==> src/rtl/jand_pulse_driver.sv <==
// jand_pulse_driver
//   Drives the two data inputs and the clock input of a clocked SFQ AND gate,
//   one operand bit pair per gate clock (LSB first), and captures the gate's
//   output pulses into a result word.
//
//   Ports
//     clk, rst       system clock, synchronous active-high reset
//     in_valid/ready operand handshake; in_ready is high only while idle
//     in_a, in_b     operand words for the dina / dinb pulse streams
//     dina, dinb     1-cycle data pulses to gate inputs A / B
//     gclk           1-cycle clock pulse to the gate
//     dout           gate output level; a rising edge is one pulse
//     res_valid      1-cycle result strobe (no backpressure)
//     res_data       bit i = pulse seen in response window i
//     res_mismatch   res_data differs from in_a & in_b
//     res_stray      edge outside a window, or a second edge inside one
module jand_pulse_driver #(
   parameter int WIDTH     = 8,
   parameter int SETUP_CYC = 2,
   parameter int RESP_WIN  = 4,
   parameter int GAP_CYC   = 2
) (
   input  logic             clk,
   input  logic             rst,
   input  logic             in_valid,
   output logic             in_ready,
   input  logic [WIDTH-1:0] in_a,
   input  logic [WIDTH-1:0] in_b,
   output logic             dina,
   output logic             dinb,
   output logic             gclk,
   input  logic             dout,
   output logic             res_valid,
   output logic [WIDTH-1:0] res_data,
   output logic             res_mismatch,
   output logic             res_stray
);

   localparam int MAXC0 = (SETUP_CYC > RESP_WIN) ? SETUP_CYC : RESP_WIN;
   localparam int MAXC  = (MAXC0 > GAP_CYC) ? MAXC0 : GAP_CYC;
   localparam int CW    = ($clog2(MAXC + 1) < 1) ? 1 : $clog2(MAXC + 1);
   localparam int IW    = (WIDTH > 1) ? $clog2(WIDTH) : 1;

   localparam logic [CW-1:0] SETUP_LAST = CW'(SETUP_CYC - 2);
   localparam logic [CW-1:0] WAIT_LAST  = CW'(RESP_WIN - 1);
   localparam logic [CW-1:0] GAP_LAST   = CW'(GAP_CYC - 1);
   localparam logic [IW-1:0] BIT_LAST   = IW'(WIDTH - 1);

   typedef enum logic [2:0] {
      S_IDLE, S_DATA, S_SETUP, S_CLK, S_WAIT, S_GAP, S_DONE
   } state_t;

   state_t           state;
   logic [CW-1:0]    cnt;
   logic [IW-1:0]    bit_idx;
   logic [WIDTH-1:0] a_q, b_q;     // full operands, kept for the mismatch check
   logic [WIDTH-1:0] a_sh, b_sh;   // shifted so bit 0 is the current bit
   logic [WIDTH-1:0] a_nx, b_nx;
   logic [WIDTH-1:0] cap, cap_nxt;
   logic             stray_acc, stray_nxt;
   logic             hit, hit_nxt; // current window already saw an edge
   logic             dout_prev;
   logic             dedge;

   assign a_nx  = a_sh >> 1;
   assign b_nx  = b_sh >> 1;
   assign dedge = dout & ~dout_prev;

   // Scoring of the edge sampled in the current state. The final result is
   // built from these next values so an edge in the last WAIT cycle (or in the
   // last GAP cycle) still lands in the result presented in DONE.
   always_comb begin
      cap_nxt   = cap;
      stray_nxt = stray_acc;
      hit_nxt   = hit;
      if (dedge) begin
         unique case (state)
            S_WAIT: begin
               if (hit) begin
                  stray_nxt = 1'b1;
               end else begin
                  cap_nxt[bit_idx] = 1'b1;
                  hit_nxt          = 1'b1;
               end
            end
            S_DATA, S_SETUP, S_CLK, S_GAP: stray_nxt = 1'b1;
            default: ;
         endcase
      end
   end

   always_ff @(posedge clk) begin
      if (rst) begin
         state        <= S_IDLE;
         cnt          <= '0;
         bit_idx      <= '0;
         a_q          <= '0;
         b_q          <= '0;
         a_sh         <= '0;
         b_sh         <= '0;
         cap          <= '0;
         stray_acc    <= 1'b0;
         hit          <= 1'b0;
         dout_prev    <= 1'b0;
         in_ready     <= 1'b1;
         dina         <= 1'b0;
         dinb         <= 1'b0;
         gclk         <= 1'b0;
         res_valid    <= 1'b0;
         res_data     <= '0;
         res_mismatch <= 1'b0;
         res_stray    <= 1'b0;
      end else begin
         dout_prev <= dout;
         dina      <= 1'b0;
         dinb      <= 1'b0;
         gclk      <= 1'b0;
         res_valid <= 1'b0;
         cap       <= cap_nxt;
         stray_acc <= stray_nxt;
         hit       <= hit_nxt;

         // Outputs are registered: each transition also loads the pulse
         // values belonging to the state being entered.
         unique case (state)
            S_IDLE: begin
               if (in_valid) begin
                  a_q       <= in_a;
                  b_q       <= in_b;
                  a_sh      <= in_a;
                  b_sh      <= in_b;
                  bit_idx   <= '0;
                  cap       <= '0;
                  stray_acc <= 1'b0;
                  hit       <= 1'b0;
                  in_ready  <= 1'b0;
                  dina      <= in_a[0];
                  dinb      <= in_b[0];
                  state     <= S_DATA;
               end
            end
            S_DATA: begin
               cnt <= '0;
               if (SETUP_CYC > 1) begin
                  state <= S_SETUP;
               end else begin
                  gclk  <= 1'b1;
                  state <= S_CLK;
               end
            end
            S_SETUP: begin
               if (cnt == SETUP_LAST) begin
                  gclk  <= 1'b1;
                  state <= S_CLK;
               end else begin
                  cnt <= cnt + 1'b1;
               end
            end
            S_CLK: begin
               cnt   <= '0;
               state <= S_WAIT;
            end
            S_WAIT, S_GAP: begin
               if (state == S_WAIT && cnt != WAIT_LAST) begin
                  cnt <= cnt + 1'b1;
               end else if (state == S_WAIT && GAP_CYC > 0) begin
                  cnt   <= '0;
                  state <= S_GAP;
               end else if (state == S_GAP && cnt != GAP_LAST) begin
                  cnt <= cnt + 1'b1;
               end else if (bit_idx == BIT_LAST) begin
                  res_valid    <= 1'b1;
                  res_data     <= cap_nxt;
                  res_mismatch <= (cap_nxt != (a_q & b_q));
                  res_stray    <= stray_nxt;
                  state        <= S_DONE;
               end else begin
                  bit_idx <= bit_idx + 1'b1;
                  a_sh    <= a_nx;
                  b_sh    <= b_nx;
                  dina    <= a_nx[0];
                  dinb    <= b_nx[0];
                  hit     <= 1'b0;
                  state   <= S_DATA;
               end
            end
            S_DONE: begin
               in_ready <= 1'b1;
               state    <= S_IDLE;
            end
            default: state <= S_IDLE;
         endcase
      end
   end

endmodule

==> config.mk <==
export PLATFORM = asap7
export DESIGN_NAME = jand_pulse_driver
export DESIGN_NICKNAME = d
export VERILOG_FILES = /design/src/rtl/jand_pulse_driver.sv
export SDC_FILE = /design/constraint.sdc
export NUM_CORES = 1
export LEC_CHECK = 0
export ABC_AREA = 1
export BUFFER_PORTS_ARGS = -buffer_cell BUFx2_ASAP7_75t_R
export CAP_MARGIN = 25
export CORE_ASPECT_RATIO = 0.75
export CORE_MARGIN = 1
export CORE_UTILIZATION = 54
export CORNER = BC
export CTS_BUF_LIST = BUFx8_ASAP7_75t_R BUFx16f_ASAP7_75t_R
export CTS_CLUSTER_SIZE = 20
export DETAILED_ROUTE_END_ITERATION = 10
export PLACE_DENSITY = 0.83
export SYNTH_ARGS = -nofsm -noshare
export SYNTH_HDL_FRONTEND = slang
export SYNTH_SLANG_ARGS = --single-unit
==> constraint.sdc <==
# times in ps, capacitances in fF
create_clock -name clk -period 190 [get_ports clk]
set_clock_uncertainty 10 [all_clocks]
set_input_delay 9.5 -clock clk [delete_from_list [all_inputs] [get_ports clk]]
set_output_delay 9.5 -clock clk [all_outputs]
set_load 1 [all_outputs]
==> results of run 1 <==
through the flow:
| step | hold slack [ps] | util [%] | instance area [µm²] | std cells | setup slack [ps] |
|---|---|---|---|---|---|
| floorplan | 1.65 | - | 50.8 | 405 | -21.0 |
| global placement | 14.8 | 65.3 | 58.6 | 539 | -10.9 |
| detailed placement | 14.8 | 65.3 | 58.6 | 539 | -15.5 |
| CTS | 0.0650 | 73.4 | 65.8 | 608 | -9.63 |
| global route | 0.00563 | 73.7 | 66.1 | 608 | -18.4 |
| finish | 0.922 | 73.7 | 66.1 | 608 | -13.6 |
flip-flops by register name, indices dropped and copies added, names as in the netlist, 3 cells and up:
| signal | flops |
|---|---|
| state | 3 |
| res_data | 8 |
| cap | 8 |
| cnt | 3 |
| a_sh | 7 |
| b_sh | 7 |
| bit_idx | 3 |
| a_q | 8 |
| b_q | 8 |
area by class of cell:
class | count | area, µm²
clock buffers | 12 | 2.25
clock inverters | 4 | 0.262
fillers | 402 | 23.6
inverters | 61 | 2.89
multi-input cells | 260 | 27.7
flip-flops and latches | 65 | 19.0
well taps | 60 | 1.75
repair buffers | 146 | 12.3
cell families after synthesis:
kind of cell | Yosys count
xor+xnor | 1
simple gates | 135
flops | 65
buf+inv | 82
compound gates | 122
cell usage in the layout (no fill, tap or decap), types with 15 or more instances in the layout:
master,Yosys,routed
AND2x2,15,15
AO21x1,34,33
AOI21x1,35,35
BUFx2,14,76
BUFx3,3,58
DFFHQNx1,65,63
INVx1,55,51
NAND2x1,34,29
NAND2x2,10,15
NOR2x1,43,42
OA21x2,23,23
OAI21x1,15,15
synthesized netlist by cell type:
cell type / instances
AND2x2: 15
AND2x4: 2
AND3x1: 14
AND4x1: 1
AO21x1: 34
AO221x1: 2
AO22x1: 2
AO32x1: 1
AOI211x1: 1
AOI21x1: 35
BUFx12f: 1
BUFx2: 14
BUFx3: 3
BUFx4f: 1
BUFx6f: 2
DFFHQNx1: 65
INVx1: 55
INVx2: 5
INVx5: 1
NAND2x1: 34
NAND2x2: 10
NAND3x1: 4
NOR2x1: 43
NOR2x2: 5
NOR3x1: 3
OA211x2: 7
OA21x2: 23
OA22x2: 1
OAI21x1: 15
OAI22x1: 1
OR3x1: 2
OR4x1: 2
XOR2x2: 1
worst max-delay path by stage:
| stage | start | end | slack (ps) | cells after the start |
|---|---|---|---|---|
| final | state[0] | a_sh[5] | -14 | 9 |
| after CTS | state[0] | bit_idx[1] | -10 | 9 |
| after global routing | state[0] | b_sh[3] | -18 | 9 |
| after global placement | state[0] | res_mismatch | -11 | 9 |
| after floorplan | state[0] | a_sh[1] | -21 | 10 |
| after detailed placement | state[0] | res_mismatch | -15 | 9 |
repair_timing:
item	4_1_cts	5_1_grt
cloned	3	1
endpoints found under the hold margin	36	0
setup buffers	8	1
setup endpoints to repair	27	39
pin swaps	24	17
hold buffers	42	0
resized for setup	13	10
metal layers:
metal,track usage [%],up-vias,share of wire (%)
M2,21.2,2045,38
M6,0,0,0
M5,2.86,0,2.6
M4,3.78,33,9.4
M3,20.4,195,50
M1,-,1583,-
M7,0,-,0
power groups by stage:
stage | clock network, mW | registers, mW | logic [mW]
after CTS | 0.522 | 0.818 | 1.37
after global routing | 0.541 | 0.824 | 1.44
after global placement | 0 | 0.831 | 1.19
after floorplan | 0 | 0.821 | 0.985
final | 0.522 | 0.818 | 1.39
after detailed placement | 0 | 0.834 | 1.21
worst max-delay path, cell delays in order, from the launching register on:
cell	delay (ps)
DFFHQNx2	50
NAND2x2	20
NOR2x2	17
INVx2	9
OA22x2	19
INVx2	7
NOR2x2	13
AND2x6	25
NAND2x2	7
AOI21x1	10
==> run_results.csv, run 1 <==
group,metric,value,unit
clock_tree,numClockSinks,65,
placement,place.detailed.hpwl,734,µm
synth,synth_top_area_share,37.7,%
synth,syn_area,50.3,µm²
drt,drcViolationCount,0,
drt,viasPerCell,6.34,
synth,synth_fa_ha_area_share,0,%
drt,wl_m4,99,µm
floorplan,die_area,136,µm²
placement,port_buffers,34,
drt,ant_nets,0,
sta,tightest_slew,70.3,ps
synth,synth.largest_area_cell,"DFFHQNx1",
floorplan,start_util,56.1,%
finish,n_antenna_cell,0,
worst_hold_path,hp-class,"primary input to register",
worst_hold_path,holdPathStages,5,
drt,post_drt_wl_per_cell,1.73,µm
sta,tns,-224,ps
critical_path,crit_required,208,ps
sta,rsz0062_at_grt,"true",
critical_path,cp-end-kind,"register",
sta,slew-limit-headroom,78.0,%
floorplan,die_w,13.1,µm
pwr,powerDensity,41300,nW/µm²
floorplan,rows,30,
finish,nets,563,
pwr,p_leak,45.0,nW
synth,synth-compound-area-share,26.0,%
finish,area_growth,31.3,%
drt,wl_m3,529,µm
worst_hold_path,min_to,"b_sh[2]",
synth,synth-xor-area-share,0.319,%
pwr,power.internal,1.69,mW
critical_path,r2r_slack,-14,ps
synth,synth-seq-area-share,37.7,%
sta,finalMaxSlewViolations,0,
pwr,p_sw_share,38.3,%
sta,setup_viol,23,
critical_path,regToRegEndpoint,"a_sh[5]",
critical_path,cp_max_fo,7,
global_route,grt.overflow.total,0,
synth,syn_inst,405,
synth,ys_ff_latch,65,
clock_tree,cts_root_buf,"BUFx8",
pwr,power.switching,1.05,mW
pwr,power,2.73,mW
sta,fmax,4.91,GHz
status,violations,"negative setup slack",
clock_tree,insertion_delay,41,ps
synth,synth_simple_gate_area_share,26.5,%
sta,hold_viol_final,0,
global_route,grt_usage,9.95,%
critical_path,crit_path_start_kind,"register",
synth,synth_comb_area_leader,"simple AND/OR/NAND/NOR gates",
synth,yosys-top-cells-area,"DFFHQNx1 38%, AOI21x1 8.1%, NOR2x1 7.5%",
synth,synth_area_per_cell,0.124,µm²
drt,wl_m2,396,µm
critical_path,timing.rr.start,"state[0]",
clock_tree,clock_path_buffers,2,
pwr,power.share.clock,19.1,%
floorplan,core-area,89.7,µm²
drt,first_iter_violations,57,
clock_tree,clk_pin_slew,12,ps
drt,finalWirelength,1050,µm
floorplan,die_y,10.4,µm
clock_tree,cts_tree,"done",
job,maxCapViolCount,0,
pwr,p_comb_share,50.9,%
pwr,pwr-share-seq,29.9,%
synth,syn_nets,425,
sta,fin_crit,204,ps
drt,drt_first_pass_iters,4,
pwr,peakVddDrop,0.0218,V
clock_tree,cts_buffers,9,
sta,setup_slack,-13.6,ps
critical_path,worstSetupPathType,"register to register",
clock_tree,cts_max_level,3,
critical_path,reg2reg_depth,9,
floorplan,io_pins,35,
synth,yosysWarnings,1,
finish,drive_gt1_share,45.8,%
sta,min_period_over_period,107,%
critical_path,cp.arrival,221,ps
placement,gp_congestion,0.534,
global_route,grt_max_degree,26,
worst_hold_path,worstHoldStart,"in_b[2]",
drt,vias,3856,
status,status,"complete, but fails checks",
global_route,grt_pass1_vias,3813,
global_route,grt_pass1_wl,1740,µm
synth,synth.distinct_cells,33,
Note: power is estimated with default switching activity, not from simulation.
==> run 2: changes to the inputs <==
ABC_AREA = not set   (was 1)
BUFFER_PORTS_ARGS = -buffer_cell BUFx4_ASAP7_75t_R   (was -buffer_cell BUFx2_ASAP7_75t_R)
CORE_UTILIZATION = 53   (was 54)
PLACE_DENSITY = 0.82   (was 0.83)
==> run 2 against run 1 <==
Net effect:
- the flow still finishes with violations (negative setup slack)
- non-clock buffer count is 29 lower
- register-to-register slack is essentially flat
- power fell by 43%
- clock power down 8.0%
- flip-flop and latch count unchanged
- synthesized cell count is 19% lower
- fmax grew 0.11%
- sequential power decreased by 19%
- first-iteration DRC count is 7.0% lower
- utilization decreased by 3.6 points
- critical endpoint is now bit_idx[1]
==> run_results.csv, run 2 <==
group,metric,value,unit
sta,setup_viol,8,
synth,synthFlopType,"DFFHQNx1",
clock_tree,clk_pin_slew,11,ps
finish,area_growth,29.0,%
pwr,peakVddDrop,0.00956,V
global_route,grt_pass1_vias,3214,
sta,tns,-53.3,ps
critical_path,r2r_slack,-13,ps
critical_path,cp.arrival,229,ps
synth,yosysWarnings,1,
synth,syn_area,45.1,µm²
finish,seqCellArea,19.0,µm²
pwr,powerDensity,26900,nW/µm²
floorplan,die_w,12.6,µm
synth,yosys-top-cells-count,"65 x DFFHQNx1, 42 x NAND2x1, 34 x OA211x2, 27 x INVx1, 27 x NOR2x1",
worst_hold_path,worstHoldStart,"in_a[0]",
finish,nets,455,
clock_tree,cts_tree,"done",
finish,finalNonFillerCells,497,
sta,setup_slack,-13.3,ps
critical_path,timing.rr.start,"state[0]",
drt,drcViolationCount,0,
floorplan,rows,29,
critical_path,crit_chain,"OR5x1 > AO32x2 > AO21x1 > AO32x1 > AND2x4",
synth,synth_top_area_share,42.1,%
job,maxCapViolCount,0,
sta,hold_viol_final,0,
placement,port_buffers,34,
pwr,power.share.clock,30.7,%
global_route,grt_usage,8.99,%
floorplan,die_y,9.99,µm
critical_path,crit_required,215,ps
clock_tree,cts_root_buf,"BUFx8",
drt,finalWirelength,866,µm
floorplan,core-area,82.9,µm²
sta,min_period_over_period,107,%
clock_tree,numClockSinks,65,
clock_tree,cts_buffers,9,
sta,tightest_slew,76.1,ps
pwr,power.switching,0.440,mW
placement,gp_congestion,0.544,
drt,wl_m3,398,µm
sta,holdWs,3.40,ps
drt,wl_m2,352,µm
synth,ys_ff_latch,65,
synth,synth.largest_area_cell,"DFFHQNx1",
synth,synth-seq-area-share,42.1,%
drt,wl_m4,92,µm
critical_path,cp_max_fo,6,
worst_hold_path,min_to,"dina",
finish,final_cell_mix,"62 x DFFHQNx1, 40 x NAND2x1, 38 x BUFx3",
clock_tree,clock_path_buffers,2,
drt,post_drt_wl_per_cell,1.74,µm
finish,post-route-util,70.2,%
critical_path,slowest_stage,"DFFHQNx2",
critical_path,cp-end-kind,"register",
pwr,power.internal,1.12,mW
floorplan,start_util,54.4,%
synth,yosysMostFrequentCell,"DFFHQNx1",
drt,ant_nets,0,
finish,drive_gt1_share,49.9,%
critical_path,regToRegEndpoint,"bit_idx[1]",
status,status,"complete, but fails checks",
synth,synth.distinct_cells,30,
global_route,grt_max_degree,30,
finish,n_fill_cell,382,
finish,multiInputGateArea,23.3,µm²
global_route,grt_pass1_wl,1480,µm
pwr,p_comb_share,27.2,%
pwr,p_leak,39.5,nW
synth,syn_inst,329,
critical_path,worstSetupPathType,"register to register",
drt,viasPerCell,6.67,
drt,first_iter_violations,53,
sta,finalMaxSlewViolations,0,
sta,fmax,4.92,GHz
clock_tree,insertion_delay,40,ps
critical_path,crit_path_start_kind,"register",
synth,async_flop_share,0,%
synth,syn_nets,349,
critical_path,reg2reg_depth,5,
critical_path,path_delay_family,"compound AO/OA/AOI/OAI gates",
placement,placed_cells,437,
critical_path,cpPeakStageDelay,53,ps
floorplan,die_area,126,µm²
clock_tree,cts_max_level,3,
sta,fin_crit,203,ps
pwr,pwr-share-seq,42.1,%
floorplan,io_pins,35,
drt,drt_first_pass_iters,3,
finish,n_antenna_cell,0,
worst_hold_path,holdPathStages,4,
sta,slew-limit-headroom,76.2,%
critical_path,path_depth,5,
global_route,grt.overflow.total,0,
pwr,p_sw_share,28.1,%
status,violations,"negative setup slack",
worst_hold_path,hp-class,"primary input to register",
synth,yosys-top-cells-area,"DFFHQNx1 42%, OA211x2 8.8%, NAND2x1 8.2%",
synth,synth_area_per_cell,0.137,µm²
drt,vias,3315,
placement,post-place-ws,-13.4,ps
placement,place.detailed.hpwl,593,µm
sta,rsz0062_at_grt,"true",
critical_path,path_buf_inv,0,
finish,final_common_cell,"DFFHQNx1",
==> run 2: cell types whose count changed after synthesis, sizes merged, moves of 6 or more <==
cell / delta
AND3: -6
AOI211: +16
AOI21: -29
OR5: +6
AO21: -23
INV: -33
XNOR2: +8
OA211: +27
OA21: -7
NOR2: -21
OAI21: -11
==> run 2: logic make-up after synthesis <==
group	count (synthesis)	share of synthesized area, %
AO/OA/AOI/OAI	92	25.1
XOR/XNOR	8	2.91
buffers and inverters	51	6.96
flip-flops	65	42.1
AND/OR/NAND/NOR	113	22.9
==> run 2: per-layer routing <==
| layer | GRT usage, % | vias to the layer above | part of all wire [%] |
|---|---|---|---|
| M7 | 0 | - | 0 |
| M5 | 2.31 | 0 | 2.5 |
| M4 | 2.77 | 26 | 11 |
| M6 | 0 | 0 | 0 |
| M1 | - | 1342 | - |
| M3 | 16.7 | 188 | 46 |
| M2 | 22.0 | 1759 | 41 |
==> run 2: repair_timing <==
item | in CTS | in global routing
pin swaps | 5 | 8
resized for setup | 5 | 11
hold buffers | 35 | 0
setup endpoints to repair | 24 | 44
hold endpoints to repair | 39 | 0
setup buffers | 7 | 2
cloned | 4 | 0
==> run 2: worst max-delay path by stage <==
stage	slack (ps)	to	start
after floorplan	-23	bit_idx[1]	cnt[1]
after global placement	-12	res_mismatch	state[2]
after detailed placement	-13	res_mismatch	state[0]
after CTS	-11	bit_idx[1]	state[0]
after global routing	-15	res_mismatch	state[1]
final	-13	bit_idx[1]	state[0]
==> run 2: layout make-up <==
type / instances / area share (%)
Clock inverter: 4 / 0.351
Clock buffer: 11 / 3.56
Sequential cell: 65 / 32.7
Timing Repair Buffer: 117 / 18.3
Tap cell: 58 / 2.91
Multi-Input combinational cell: 214 / 40.0
Inverter: 28 / 2.18
==> run 2: power by group through the flow <==
stage / sequential [mW] / clock (mW) / combinational [mW]
global route: 0.663 / 0.496 / 0.445
detailed placement: 0.674 / 0 / 0.380
finish: 0.659 / 0.480 / 0.425
CTS: 0.659 / 0.483 / 0.418
floorplan: 0.667 / 0 / 0.315
global placement: 0.672 / 0 / 0.377
==> run 2: worst reg2reg max path, stage delays in order, from the launching register on <==
cell	delay, ps
DFFHQNx2	53
OR5x1	46
AO32x2	34
AO21x1	18
AO32x1	24
AND2x4	14
==> run 2: per-stage QoR <==
step	power (mW)	area (µm²)
global route	1.60	58.1
detailed placement	1.05	52.0
floorplan	0.982	45.3
finish	1.56	58.1
global placement	1.05	52.0
CTS	1.56	58.0
==> run 3: changes to the inputs <==
BUFFER_PORTS_ARGS = -buffer_cell BUFx2_ASAP7_75t_R   (was -buffer_cell BUFx4_ASAP7_75t_R)
REMOVE_ABC_BUFFERS = 1   (was not set)
==> run 3 against run 2 <==
Net effect:
- the run still ends with negative setup slack unresolved
- design area up 0.20%
- power increased by 3.6%
- first-iteration DRC count grew 23%
- non-clock buffer count up 5
- highest routed layer unchanged
- register-to-register slack barely moved
- clock-buffer cell count down 1
- utilization rose by 0.14 points
- hold slack got worse by 1.7 ps
- routed wire length grew 4.5%
- flip-flop and latch count stayed put
==> run_results.csv, run 3 (synthesis gave the netlist of run 2 again) <==
group,metric,value,unit
sta,finalMaxSlewViolations,0,
critical_path,critPathCapture,"res_mismatch",
floorplan,io_pins,35,
sta,slew-limit-headroom,80.6,%
finish,area_growth,29.3,%
critical_path,timing.rr.start,"state[1]",
critical_path,crit_chain,"BUFx6f > NAND2x2 > OR5x1 > OA21x2 > XNOR2x1 > OR5x1 > OA21x2",
finish,drive_gt1_share,50.6,%
drt,post_drt_wl_per_cell,1.80,µm
sta,holdWs,1.71,ps
finish,final_common_cell,"BUFx2",
placement,post-place-ws,-19.5,ps
job,maxCapViolCount,0,
critical_path,crit_required,215,ps
critical_path,worstSetupStartpoint,"state[1]",
clock_tree,cts_root_buf,"BUFx8",
pwr,peakVddDrop,0.00917,V
sta,fmax,4.89,GHz
global_route,grt.overflow.total,0,
critical_path,cp-end-kind,"register",
placement,port_buffers,34,
clock_tree,cts_buffers,9,
critical_path,crit_path_start_kind,"register",
sta,setup_viol,27,
finish,final_cell_mix,"72 x BUFx2, 65 x DFFHQNx1, 40 x NAND2x1",
pwr,power,1.62,mW
clock_tree,numClockSinks,65,
placement,gp_congestion,0.605,
drt,vias,3377,
placement,place.detailed.hpwl,611,µm
clock_tree,cts_max_level,3,
global_route,grt_usage,9.16,%
floorplan,core-area,82.9,µm²
floorplan,die_area,126,µm²
critical_path,reg2reg_depth,7,
clock_tree,cts_tree,"done",
sta,rsz0062_at_grt,"true",
global_route,grt_max_degree,27,
finish,post-route-util,70.3,%
floorplan,die_y,9.99,µm
critical_path,cp_max_fo,4,
sta,tightest_slew,62.2,ps
floorplan,rows,29,
pwr,p_leak,39.5,nW
sta,tns,-124,ps
sta,setup_slack,-14.6,ps
worst_hold_path,hp-class,"primary input to register",
finish,n_antenna_cell,0,
drt,finalWirelength,905,µm
floorplan,die_w,12.6,µm
drt,viasPerCell,6.71,
drt,wl_m2,355,µm
drt,drcViolationCount,0,
clock_tree,clk_pin_slew,13,ps
drt,ant_nets,0,
drt,first_iter_violations,65,
status,violations,"negative setup slack",
clock_tree,clock_path_buffers,2,
drt,wl_m4,82,µm
critical_path,cp.arrival,230,ps
status,status,"complete, but fails checks",
critical_path,worstSetupPathType,"register to register",
critical_path,cpPeakStageDelay,44,ps
finish,nets,460,
pwr,powerDensity,27800,nW/µm²
sta,hold_viol_final,0,
critical_path,r2r_slack,-15,ps
global_route,grt_pass1_vias,3257,
critical_path,slowest_stage,"DFFHQNx1",
floorplan,start_util,54.4,%
sta,min_period_over_period,108,%
clock_tree,insertion_delay,41,ps
critical_path,regToRegEndpoint,"res_mismatch",
sta,fin_crit,205,ps
drt,drt_first_pass_iters,3,
drt,wl_m3,447,µm
global_route,grt_pass1_wl,1490,µm
run 3: layout make-up:
type                       count  area, µm²
inverter                      28       1.25
fill                         380       24.6
clock inverter                 6      0.583
timing repair buffer         122       10.5
clock buffer                  10       1.90
tap                           58       1.69
sequential                    65       19.0
multi-input combinational    214       23.4
run 3: worst min-delay path by stage:
stage | start | end | slack (ps) | depth (start not counted)
after floorplan | rst | cnt[1] | -6 | 1
after global placement | dout | dout_prev | 17 | 2
after CTS | in_b[5] | b_sh[5] | 2 | 5
after detailed placement | dout | dout_prev | 17 | 2
final | rst | cnt[1] | 2 | 4
after global routing | in_b[4] | b_sh[4] | 1 | 5
run 3: repair_timing:
| action | in CTS | in global routing |
|---|---|---|
| cloned | 3 | 1 |
| hold buffers | 36 | 0 |
| setup endpoints to repair | 31 | 35 |
| setup buffers | 4 | 1 |
| endpoints found under the hold margin | 43 | 0 |
| gates resized for setup | 18 | 4 |
| pin swaps | 15 | 10 |
run 3: stage by stage:
step	instance area, µm²	cells
detailed placement	51.6	442
global route	58.3	503
CTS	58.0	501
floorplan	43.2	306
finish	58.3	503
global placement	51.6	442
run 3: report_power, final:
part / leakage, nW / switching [mW] / internal (mW) / total (mW)
Sequential: 10.6 / 0.0450 / 0.610 / 0.655
Combinational: 26.8 / 0.213 / 0.235 / 0.447
Clock: 2.15 / 0.233 / 0.284 / 0.518
Total: 39.5 / 0.491 / 1.13 / 1.62
run 3: per-layer routing:
layer	up-vias	global-route usage, %	part of all wire [%]
M3	196	18.2	49
M6	0	0	0
M4	25	2.90	9.1
M1	1354	-	-
M5	0	2.47	2.2
M7	-	0	0
M2	1802	20.9	39
run 3: critical path, delay by kind of cell (launching register included):
| family | cells | cell delay (ps) |
|---|---|---|
| and+or+nand+nor | 3 | 73 |
| DFF | 1 | 44 |
| AOI/OAI and AO/OA | 2 | 40 |
| buffers and inverters | 1 | 17 |
| xor gates and xnor gates | 1 | 15 |
